## src/rtl/demux2_stream.sv

```systemverilog
// Two-output val/rdy stream demultiplexor with a one-entry buffer and
// per-output transfer counters.
module demux2_stream #(
  parameter int unsigned nbits = 4
) (
  input  logic             clk,
  input  logic             rst,
  input  logic             in_val,
  output logic             in_rdy,
  input  logic [nbits-1:0] in_msg,
  input  logic             in_sel,
  output logic             out0_val,
  input  logic             out0_rdy,
  output logic [nbits-1:0] out0_msg,
  output logic             out1_val,
  input  logic             out1_rdy,
  output logic [nbits-1:0] out1_msg,
  output logic [7:0]       count0,
  output logic [7:0]       count1
);

  typedef enum logic {EMPTY = 1'b0, FULL = 1'b1} state_t;

  state_t           r_state;
  state_t           w_state_nxt;
  logic [nbits-1:0] r_buf_msg;
  logic             r_buf_sel;
  logic [7:0]       r_count0;
  logic [7:0]       r_count1;

  logic w_deq0;
  logic w_deq1;
  logic w_deq;
  logic w_enq;

  always_comb begin
    out0_val = (r_state == FULL) && !r_buf_sel;
    out1_val = (r_state == FULL) &&  r_buf_sel;
    out0_msg = out0_val ? r_buf_msg : '0;
    out1_msg = out1_val ? r_buf_msg : '0;
    w_deq0   = out0_val && out0_rdy;
    w_deq1   = out1_val && out1_rdy;
    w_deq    = w_deq0 || w_deq1;
    // Ready looks through the consumer's rdy so a full buffer can drain and refill in one cycle.
    in_rdy   = (r_state == EMPTY) || w_deq;
    w_enq    = in_val && in_rdy;
  end

  always_comb begin
    w_state_nxt = r_state;
    unique case (r_state)
      EMPTY: if (w_enq) w_state_nxt = FULL;
      FULL:  if (w_deq && !w_enq) w_state_nxt = EMPTY;
      default: w_state_nxt = EMPTY;
    endcase
  end

  always_ff @(posedge clk) begin
    if (rst) begin
      r_state   <= EMPTY;
      r_buf_msg <= '0;
      r_buf_sel <= 1'b0;
      r_count0  <= '0;
      r_count1  <= '0;
    end else begin
      r_state <= w_state_nxt;
      if (w_enq) begin
        r_buf_msg <= in_msg;
        r_buf_sel <= in_sel;
      end
      if (w_deq0) r_count0 <= r_count0 + 8'd1;
      if (w_deq1) r_count1 <= r_count1 + 8'd1;
    end
  end

  assign count0 = r_count0;
  assign count1 = r_count1;

endmodule

```

## config.mk

```make
export PLATFORM = ihp-sg13g2
export DESIGN_NAME = demux2_stream
export DESIGN_NICKNAME = d
export VERILOG_FILES = /design/src/rtl/demux2_stream.sv
export SDC_FILE = /design/constraint.sdc
export NUM_CORES = 1
export LEC_CHECK = 0
export BUFFER_PORTS_ARGS = -buffer_cell sg13g2_buf_2
export CAP_MARGIN = 20
export CORE_AREA = 20 20 83 86
export DETAILED_ROUTE_END_ITERATION = 16
export DIE_AREA = 0 0 103 106
export GPL_ROUTABILITY_DRIVEN = 0
export GPL_TIMING_DRIVEN = 0
export PLACE_DENSITY_LB_ADDON = 0.08
export SLEW_MARGIN = 20
export SYNTH_ARGS = -nofsm -noshare
export SYNTH_HDL_FRONTEND = slang
export SYNTH_SLANG_ARGS = --single-unit
```

## constraint.sdc

```tcl
create_clock -name clk -period 1.76 [get_ports clk]
set_input_delay 0.176 -clock clk [delete_from_list [all_inputs] [get_ports clk]]
set_output_delay 0.176 -clock clk [all_outputs]
set_load 0.01 [all_outputs]
```

==> results of run 1 <==
-- synthesized netlist by cell type --
cell	number
sg13g2_nor2b_1	5
sg13g2_buf_1	3
sg13g2_or3_1	1
sg13g2_buf_2	3
sg13g2_mux2_1	6
sg13g2_xor2_1	10
sg13g2_nor2_1	16
sg13g2_nor3_1	2
sg13g2_nand4_1	5
sg13g2_and2_1	11
sg13g2_a21oi_1	2
sg13g2_xnor2_1	5
sg13g2_nand3_1	4
sg13g2_inv_1	4
sg13g2_dfrbpq_1	22
sg13g2_and4_1	2
sg13g2_nor2b_2	1
sg13g2_nand2b_1	1
sg13g2_nand2_1	5
sg13g2_o21ai_1	2
sg13g2_tiehi	1
-- metal layers --
| layer | vias to the layer above | wire (um) | GRT usage, % |
|---|---|---|---|
| Metal1 | 485 | - | - |
| Metal3 | 7 | 1440 | 7.08 |
| Metal4 | 0 | 16 | 0 |
| Metal2 | 359 | 2230 | 13.8 |
| Metal5 | - | 0 | 0 |
-- power breakdown --
part	internal, W	total (W)	switching (W)
clock	0.0000603	0.000167	0.000107
combinational	0.0000308	0.0000600	0.0000292
sequential	0.000683	0.000689	0.00000621
total	0.000774	0.000916	0.000142
-- cells by family after synthesis --
logic type | share of synthesized area, %
xor gates and xnor gates | 10.9
and+or+nand+nor | 23.6
AOI/OAI and AO/OA | 1.82
buffers and inverters | 3.56
muxes | 5.47
DFF | 54.2
other | 0.365
-- state kept, by name, indices dropped and copies added, names as in the netlist --
name and count:
count0 8, count1 8, r_state 1, r_buf_sel 1
r_buf_msg 4
-- per-stage QoR --
stage | instance area (um^2) | cells
6_report | 2550 | 178
5_1_grt | 2550 | 178
4_1_cts | 2550 | 178
3_5_place_dp | 2490 | 171
3_3_place_gp | 2470 | 168
2_1_floorplan | 2140 | 132
-- cell type report --
cell class,count,area (um^2)
fillers,195,1230
flip-flops and latches,22,1080
multi-input cells,78,833
repair buffers,39,348
tie cells,22,160
plain buffers,6,49.0
clock buffers,5,45.4
inverters,4,21.8
clock inverters,2,10.9
-- worst min-delay path by stage --
| stage | depth (start not counted) | slack (ns) | end |
|---|---|---|---|
| 6_report | 2 | 0.1 | r_state |
| 5_1_grt | 2 | 0.08 | r_state |
| 4_1_cts | 2 | 0.1 | r_state |
| 3_5_place_dp | 2 | 0.31 | count1[7] |
| 3_3_place_gp | 2 | 0.30 | count0[7] |
| 2_1_floorplan | 1 | 0.23 | count0[7] |
-- worst register-to-register path: cells and delay by family, from the launching register on --
family	cells	stage delay, ns
xor gates and xnor gates	1	0.12
DFF	1	0.25
and+or+nand+nor	3	0.34
buffers and inverters	2	0.27
==> impl_summary.log, run 1 <==
INFO  metric status = completed
INFO  metric chipHeight = 106 um
INFO  metric tritoncts = done
INFO  metric preCtsSetupSlack = 0.709 ns
INFO  metric grt_max_degree = 9
INFO  metric path_buf_inv = 3
INFO  metric tritoncts.num_buffers = 5
INFO  metric cp_data_required_time = 1.58 ns
INFO  metric route.vias.total = 851
INFO  metric grt_overflow_total = 0
INFO  metric die_width = 103 um
INFO  metric max_slew.worst_pin.slew = 0.197 ns
INFO  metric mostFrequentLayoutCell = sg13g2_buf_2
INFO  metric synth.cell_area = 1990 um^2
INFO  metric worst_path_dominant_cell_family = buffers and inverters
INFO  metric max-slew-margin-rel = 92.1%
INFO  metric ys_ff_latch = 22
INFO  metric ratio_of_cells_with_drive_above_1_in_the_final_layout = 25.3%
INFO  metric timing.critical_path.fanout_max = 8
INFO  metric crit_end = out0_msg[3]
INFO  metric path_clk_slew = 0.07 ns
INFO  metric area_growth_syn_to_fin = 28.0%
INFO  metric grt_first_pass_wirelength = 5.82 mm
INFO  metric ctsHtreeMaxLevel = 2
INFO  metric number_of_antenna_violations_at_the_first_check_in_global_routing = 0
INFO  metric cts_num_sinks = 22
INFO  metric vias_per_cell = 4.78
INFO  metric finish.net_count = 188
INFO  metric core = 3770 um^2
INFO  metric max-vdd-ir-drop = 0.00346 V
INFO  metric cpPeakStageDelay = 0.25 ns
INFO  metric drt_iter0_markers = 23
INFO  metric ys_seq_area_share = 54.2%
INFO  metric timing.final.hold_violations = 0
INFO  metric netlist.area_leader.share = 54.2%
INFO  metric detail_route.drc_violations = 0
INFO  metric netlist-cell-type-count = 21
INFO  metric dr.pass1.iters = 3
INFO  metric die_area = 10900 um^2
INFO  metric first_global_vias = 922
INFO  metric timing.clock.skew = 0.0109 ns
INFO  metric crit-reg2reg-launch = r_state
INFO  metric hpwl = 3.01 mm
INFO  metric final.setup.tns = 0 ns
INFO  metric crit_path_frequent_cell = sg13g2_buf_2
INFO  metric hold_slack = 0.0996 ns
INFO  metric synth_area_per_cell = 17.9 um^2
INFO  metric final_setup_violating_endpoints = 0
INFO  metric setup.reg_to_reg.worst_slack = 0.67 ns
INFO  metric clock.fmax = 797 MHz
INFO  metric grt_usage = 4.96%
INFO  metric power_leakage = 88.0 nW
INFO  metric drt.antenna.violating_nets = 0
INFO  metric timing.critical_path.arrival = 1.08 ns
INFO  metric final.period_utilization = 71.3%
INFO  metric power.density = 360 nW/um^2
INFO  metric count_of_inserted_tapcells = 0
INFO  metric timing.setup.critical_path_class = flop to output pin
INFO  metric num_antenna_cells = 0
INFO  metric worst_setup_path_end_kind = output pin
INFO  metric synth.area.top_cells = sg13g2_dfrbpq_1 (54%), sg13g2_xor2_1 (7.3%), sg13g2_nor2_1 (5.8%), sg13g2_mux2_1 (5.5%), sg13g2_and2_1 (5.0%)
INFO  metric start_util = 52.7%
INFO  metric critical_path.startpoint = r_state
INFO  metric cp_slowest_cell = sg13g2_dfrbpq_1
INFO  metric timing.critical_path.cells = nor2b_2 > buf_2 > buf_1 > and2_1 > buf_2
INFO  metric wirelength = 3.69 mm
INFO  metric port_bufs = 36
INFO  metric clock_path_buffers = 2
INFO  metric final_cell_mix = sg13g2_buf_2 (44), sg13g2_dfrbpq_1 (22), sg13g2_tiehi (22), sg13g2_nor2_1 (16), sg13g2_and2_1 (11)
INFO  metric p_total = 0.000916 W
INFO  metric clkLatencyLatePin = 0.20 ns
INFO  metric min_period = 1.25 ns
INFO  metric cell_taking_the_most_area_after_synthesis = sg13g2_dfrbpq_1
INFO  metric avgRoutedWirePerCell = 20.7 um
INFO  metric clk_root_buffer_cell = sg13g2_buf_2
INFO  metric rr_endpoint = count0[3]
INFO  metric pins_over_their_fanout_limit = 0
INFO  metric post_synth_inst_count = 111
INFO  metric unrepaired_setup_endpoints_after_global_routing = false
INFO  metric cp_num_cells = 5
INFO  metric utilization = 67.5%
INFO  metric final_critical_path_setup_slack = 0.505 ns
INFO  metric synthesis_warning_total = 1
INFO  metric cts.repair.resized = 0
INFO  metric placement_rows = 16
INFO  metric cts_hold_buffers = 0
INFO  metric cts.repair_timing.setup_buffer_count = 0
INFO  metric holdCritStartpoint = rst
INFO  metric ios = 37
INFO  metric drv.max_cap_violation_count = 0
INFO  metric holdCritPathClass = input pin to flop
INFO  metric r2r.worst_path.cells = 6
INFO  metric timing_max_transition_violations_final = 0
INFO  metric worstSetupStartpointType = flop
Note: power is estimated with default switching activity, not from simulation.
==> inputs of run 2 (changes only) <==
--- a/config.mk
+++ b/config.mk
@@ -7,9 +7,9 @@
 export LEC_CHECK = 0
 export BUFFER_PORTS_ARGS = -buffer_cell sg13g2_buf_2
 export CAP_MARGIN = 20
-export CORE_AREA = 20 20 83 86
+export CORE_MARGIN = 20
+export CORE_UTILIZATION = 51
 export DETAILED_ROUTE_END_ITERATION = 16
-export DIE_AREA = 0 0 103 106
 export GPL_ROUTABILITY_DRIVEN = 0
 export GPL_TIMING_DRIVEN = 0
 export PLACE_DENSITY_LB_ADDON = 0.08
==> constraint.sdc (replaced) <==
create_clock -name clk -period 1.3 [get_ports clk]
set_input_delay 0.13 -clock clk [delete_from_list [all_inputs] [get_ports clk]]
set_output_delay 0.13 -clock clk [all_outputs]
set_load 0.01 [all_outputs]
==> impl_summary.log, run 2 (synthesized netlist as in run 1, its figures left out) <==
INFO  metric placement_rows = 15 (-1)
INFO  metric grt_first_pass_wirelength = 6.20 mm (+6.6%)
INFO  metric die_area = 10500 um^2 (-3.9%)
INFO  metric worst_setup_path_end_kind = output pin
INFO  metric ctsHtreeMaxLevel = 2 (unchanged)
INFO  metric detailroute.wirelength.metal3 = 1.44 mm (-0.35%)
INFO  metric cts_num_sinks = 22 (unchanged)
INFO  metric clkPwrFrac = 18.1% (-0.2 points)
INFO  metric first_global_vias = 926 (+0.43%)
INFO  metric start_util = 56.6% (+3.9 points)
INFO  metric worstSetupStartpointType = flop
INFO  metric ratio_of_cells_with_drive_above_1_in_the_final_layout = 25.8% (+0.56 points)
INFO  metric num_antenna_cells = 0 (unchanged)
INFO  metric tritoncts.num_buffers = 5 (unchanged)
INFO  metric ios = 37 (unchanged)
INFO  metric max-vdd-ir-drop = 0.00348 V (+0.73%)
INFO  metric seq_power_share = 75.2% (about the same)
INFO  metric avgRoutedWirePerCell = 22.1 um (+6.6%)
INFO  metric clock_path_buffers = 2 (unchanged)
INFO  metric timing.clock.skew = 0.0107 ns (-0.000193 ns)
INFO  metric final_cell_mix = sg13g2_buf_2 (45), sg13g2_dfrbpq_1 (22), sg13g2_tiehi (22), sg13g2_nor2_1 (16), sg13g2_and2_1 (11)
INFO  metric unrepaired_setup_endpoints_after_global_routing = false
INFO  metric status = completed
INFO  metric route.vias.total = 866 (+1.8%)
INFO  metric post-place-cells = 171 (unchanged)
INFO  metric clk_root_buffer_cell = sg13g2_buf_2
INFO  metric pins_over_their_fanout_limit = 0 (unchanged)
INFO  metric grt_max_degree = 9 (unchanged)
INFO  metric stdcell_count = 178 (unchanged)
INFO  metric grt_overflow_total = 0 (unchanged)
INFO  metric cp_data_required_time = 1.17 ns (-0.41 ns)
INFO  metric min_period = 1.15 ns
INFO  metric timing.final.hold_violations = 0 (unchanged)
INFO  metric power.net_switching = 0.000193 W (+36%)
INFO  metric hpwl = 3.20 mm (+6.5%)
INFO  metric drt.antenna.violating_nets = 0 (unchanged)
INFO  metric wirelength = 3.93 mm (+6.6%)
INFO  metric grt_usage = 5.51% (+0.55 points)
INFO  metric final.period_utilization = 88.3%
INFO  metric port_bufs = 36 (unchanged)
INFO  metric top_routing_layer_in_use = Metal4
INFO  metric drt-metal2-wl = 2.46 mm (+10%)
INFO  metric detail_route.drc_violations = 0 (unchanged)
INFO  metric area_growth_syn_to_fin = 28.1% (about the same)
INFO  metric die_width = 102 um (-0.54%)
INFO  metric mostFrequentLayoutCell = sg13g2_buf_2
INFO  metric max-slew-margin-rel = 92.4% (+0.23 points)
INFO  metric path_clk_slew = 0.07 ns (about the same)
INFO  metric timing.critical_path.fanout_max = 8 (unchanged)
INFO  metric max_slew.worst_pin.slew = 0.191 ns (-0.00586 ns)
INFO  metric fraction_of_power_spent_switching_nets = 15.6% (+0.025 points)
INFO  metric metal4RoutedLength = 34 um (+110%)
INFO  metric chipHeight = 102 um (-3.4%)
INFO  metric power_leakage = 71.0 nW (-19%)
INFO  metric internal-power = 0.00105 W (+35%)
INFO  metric clkLatencyLatePin = 0.20 ns (about the same)
INFO  metric drv.max_cap_violation_count = 0 (unchanged)
INFO  metric timing_max_transition_violations_final = 0 (unchanged)
INFO  metric share_comb_of_total_power = 6.7% (+0.2 points)
INFO  metric holdCritPathClass = input pin to flop
INFO  metric cts_hold_buffers = 0 (unchanged)
INFO  metric tritoncts = done
INFO  metric timing.setup.critical_path_class = flop to output pin
INFO  metric vias_per_cell = 4.87 (+1.8%)
INFO  metric final.setup.tns = 0 ns (unchanged)
INFO  metric core = 3510 um^2 (-7.0%)
INFO  metric finish.net_count = 188 (unchanged)
INFO  metric final_setup_violating_endpoints = 0 (unchanged)
INFO  metric count_of_inserted_tapcells = 0 (unchanged)
INFO  metric clock.fmax = 871 MHz
INFO  metric dr.pass1.iters = 4 (+1)
INFO  metric timing.critical_path.arrival = 1.02 ns (-0.06 ns)
INFO  metric drt_iter0_markers = 14 (-39%)
INFO  metric power.density = 487 nW/um^2 (+35%)
INFO  metric number_of_antenna_violations_at_the_first_check_in_global_routing = 0 (unchanged)
[run 2: cell types whose count changed in the layout (fill, tap and decap cells not counted)]
| cell | before | now |
|---|---|---|
| sg13g2_buf_2 | 44 | 45 |
| sg13g2_buf_1 | 6 | 5 |
[run 2: power groups by stage]
stage / Combinational (W) / Sequential (W) / Clock [W]
floorplan: 0.0000507 / 0.000949 / 0
global placement: 0.0000769 / 0.000950 / 0
detailed placement: 0.0000817 / 0.000951 / 0
CTS: 0.0000820 / 0.000933 / 0.000233
global route: 0.0000927 / 0.000933 / 0.000255
finish: 0.0000829 / 0.000934 / 0.000225
[run 2: final timing paths]
kind	startpoint	endpoint	slack (ns)	depth (start not counted)
setup / recovery	r_state	out0_msg[0]	0.15	5
hold / removal	rst	r_state	0.05	2
setup reg to reg	r_buf_sel	r_buf_msg[2]	0.24	5
hold reg to reg	count1[7]	count1[7]	0.33	2
[run 2: layout make-up]
| class | count | area (um^2) |
|---|---|---|
| plain buffers | 6 | 49.0 |
| multi-input cells | 78 | 833 |
| tie cells | 22 | 160 |
| inverters | 4 | 21.8 |
| flip-flops and latches | 22 | 1080 |
| fillers | 173 | 963 |
| clock buffers | 5 | 45.4 |
| clock inverters | 2 | 10.9 |
| repair buffers | 39 | 350 |
[run 2: metrics by stage]
step	setup WS [ns]	power, W	util [%]	hold slack (ns)	cell area [um^2]
CTS	0.0737	0.00125	72.5	0.0500	2550
detailed placement	0.200	0.00103	70.9	0.270	2490
finish	0.152	0.00124	72.6	0.0533	2550
global placement	0.296	0.00103	70.3	0.270	2470
global route	0.0657	0.00128	72.6	0.0399	2550
floorplan	0.361	0.00100	-	0.183	2140
[run 2: metal layers]
metal   vias to the layer above  GRT usage (%)
Metal1                      488              -
Metal2                      369           15.9
Metal3                        9           7.28
Metal4                        0              0
Metal5                        -              0
[run 2: worst max-delay path, stage by stage, from the launching register on]
cell	delay, ns
sg13g2_dfrbpq_1	0.25
sg13g2_nor2b_2	0.16
sg13g2_buf_2	0.11
sg13g2_buf_2	0.12
sg13g2_and2_1	0.10
sg13g2_buf_2	0.08
[run 2: repair_timing]
item	4_1_cts	5_1_grt
gates resized for setup	0	1
endpoints found under the setup margin	0	1
setup buffers	0	0
==> inputs of run 3 (changes only) <==
--- a/config.mk
+++ b/config.mk
@@ -12,6 +12,7 @@
 export DETAILED_ROUTE_END_ITERATION = 16
 export GPL_ROUTABILITY_DRIVEN = 0
 export GPL_TIMING_DRIVEN = 0
+export MAX_ROUTING_LAYER = Metal4
 export PLACE_DENSITY_LB_ADDON = 0.08
 export SLEW_MARGIN = 20
 export SYNTH_ARGS = -nofsm -noshare
==> impl_summary.log, run 3 (synthesized netlist as in run 1, its figures left out) <==
INFO  metric status = completed
INFO  metric worstSetupStartpointType = flop
INFO  metric pins_over_their_fanout_limit = 0 (unchanged)
INFO  metric die_area = 10500 um^2 (unchanged)
INFO  metric tritoncts = done
INFO  metric cts.repair_timing.setup_buffer_count = 0 (unchanged)
INFO  metric max-vdd-ir-drop = 0.00348 V (-0.11%)
INFO  metric drv.max_cap_violation_count = 0 (unchanged)
INFO  metric p_total = 0.00124 W (+0.26%)
INFO  metric final_cell_mix = sg13g2_buf_2 (45), sg13g2_dfrbpq_1 (22), sg13g2_tiehi (22), sg13g2_nor2_1 (16), sg13g2_and2_1 (11)
INFO  metric avgRoutedWirePerCell = 22.0 um (-0.33%)
INFO  metric detail_route.drc_violations = 0 (unchanged)
INFO  metric core = 3510 um^2 (unchanged)
INFO  metric area_growth_syn_to_fin = 28.1% (unchanged)
INFO  metric chipHeight = 102 um (unchanged)
INFO  metric vias_per_cell = 4.89 (+0.46%)
INFO  metric post-place-cells = 171 (unchanged)
INFO  metric clkLatencyLatePin = 0.20 ns (about the same)
INFO  metric ios = 37 (unchanged)
INFO  metric final_setup_violating_endpoints = 0 (unchanged)
INFO  metric power_leakage = 71.0 nW (unchanged)
INFO  metric unrepaired_setup_endpoints_after_global_routing = false
INFO  metric number_of_antenna_violations_at_the_first_check_in_global_routing = 0 (unchanged)
INFO  metric timing.clock.skew = 0.0106 ns (-0.000127 ns)
INFO  metric rr_endpoint = r_buf_msg[2]
INFO  metric cpPeakStageDelay = 0.26 ns (about the same)
INFO  metric placement_rows = 15 (unchanged)
INFO  metric ctsHtreeMaxLevel = 2 (unchanged)
INFO  metric timing.final.hold_violations = 0 (unchanged)
INFO  metric crit_path_frequent_cell = sg13g2_buf_2
INFO  metric hold_path_end = r_state
INFO  metric ratio_of_cells_with_drive_above_1_in_the_final_layout = 25.8% (unchanged)
INFO  metric timing.critical_path.fanout_max = 8 (unchanged)
INFO  metric hpwl = 3.20 mm (unchanged)
INFO  metric path_clk_slew = 0.07 ns (about the same)
INFO  metric cp_data_required_time = 1.17 ns (about the same)
INFO  metric clock.fmax = 867 MHz (-0.50%)
INFO  metric stdcell_area = 2550 um^2 (unchanged)
INFO  metric r2r.worst_path.cells = 5 (unchanged)
INFO  metric drt.antenna.violating_nets = 0 (unchanged)
INFO  metric start_util = 56.6% (unchanged)
INFO  metric cp_slowest_cell = sg13g2_dfrbpq_1
INFO  metric mostFrequentLayoutCell = sg13g2_buf_2
INFO  metric count_of_inserted_tapcells = 0 (unchanged)
INFO  metric wirelength = 3.92 mm (-0.33%)
INFO  metric worst_setup_path_end_kind = output pin
INFO  metric grt_overflow_total = 0 (unchanged)
INFO  metric grt_first_pass_wirelength = 6.24 mm (+0.69%)
INFO  metric setup.reg_to_reg.worst_slack = 0.24 ns (about the same)
INFO  metric die_width = 102 um (unchanged)
INFO  metric drt_iter0_markers = 23 (+9)
INFO  metric route.vias.total = 870 (+0.46%)
INFO  metric grt_max_degree = 9 (unchanged)
INFO  metric worst_path_dominant_cell_family = buffers and inverters
INFO  metric max-slew-margin-rel = 92.1% (-0.26 points)
INFO  metric grt_usage = 7.69% (+2.2 points)
INFO  metric path_buf_inv = 3 (unchanged)
INFO  metric crit-reg2reg-launch = r_buf_sel
INFO  metric timing.critical_path.cells = nor2b_2 > buf_2 > buf_2 > and2_1 > buf_2
INFO  metric cts_num_sinks = 22 (unchanged)
INFO  metric clk_root_buffer_cell = sg13g2_buf_2
INFO  metric clock_path_buffers = 2 (unchanged)
INFO  metric cell_area_reported_after_detailed_placement = 2490 um^2 (unchanged)
INFO  metric stdcell_count = 178 (unchanged)
INFO  metric finish.net_count = 188 (unchanged)
INFO  metric min_delay_path_depth = 2 (unchanged)
INFO  metric min_period = 1.15 ns (+0.00576 ns)
INFO  metric max_slew.worst_pin.slew = 0.198 ns (+0.00649 ns)
INFO  metric timing.critical_path.arrival = 1.02 ns (about the same)
INFO  metric dr.pass1.iters = 4 (unchanged)
INFO  metric tritoncts.num_buffers = 5 (unchanged)
INFO  metric holdCritPathClass = input pin to flop
INFO  metric num_antenna_cells = 0 (unchanged)
INFO  metric power.density = 489 nW/um^2 (+0.26%)
INFO  metric timing_max_transition_violations_final = 0 (unchanged)
INFO  metric port_bufs = 36 (unchanged)
INFO  metric final.period_utilization = 88.7% (+0.44 points)
INFO  metric first_global_vias = 935 (+0.97%)
INFO  metric holdCritStartpoint = rst
INFO  metric final.setup.tns = 0 ns (unchanged)
INFO  metric hold_slack = 0.0529 ns (-0.000488 ns)
INFO  metric timing.setup.critical_path_class = flop to output pin
==> run 3: layout make-up <==
class / count / area, um^2
tie: 22 / 160
clock buffer: 5 / 45.4
inverter: 4 / 21.8
fill: 173 / 963
clock inverter: 2 / 10.9
buffer: 6 / 49.0
sequential: 22 / 1080
timing repair buffer: 39 / 350
multi-input combinational: 78 / 833
==> run 3: worst max-delay path by stage <==
stage                          from          end  slack, ns  depth (start not counted)
after floorplan           r_buf_sel    r_buf_sel       0.36                          5
after global placement    r_buf_sel    r_buf_sel       0.30                          5
after detailed placement    r_state    count0[5]       0.20                          6
after CTS                   r_state  out0_msg[1]       0.07                          5
after global routing        r_state  out0_msg[1]       0.07                          5
final                       r_state  out0_msg[0]       0.15                          5
==> run 3: timing repair <==
item / CTS / global route
resized for setup: 0 / 1
hold buffers: 0 / 0
setup endpoints to repair: 0 / 1
==> run 3: layer usage <==
| layer | up-vias | track usage [%] | wire (um) | part of all wire (%) |
|---|---|---|---|---|
| Metal5 | - | - | 0 | 0 |
| Metal1 | 489 | - | - | - |
| Metal3 | 10 | 7.28 | 1410 | 36 |
| Metal2 | 371 | 15.9 | 2480 | 63 |
| Metal4 | 0 | 0 | 27 | 0.69 |
==> run 3: stage by stage <==
step	util (%)	setup slack [ns]
finish	72.6	0.147
detailed placement	70.9	0.200
global placement	70.3	0.296
global route	72.6	0.0657
CTS	72.5	0.0737
floorplan	-	0.361
==> run 3: power by group <==
group,switching [W],internal [W]
logic,0.0000409,0.0000421
clock network,0.000147,0.0000817
registers,0.00000918,0.000924
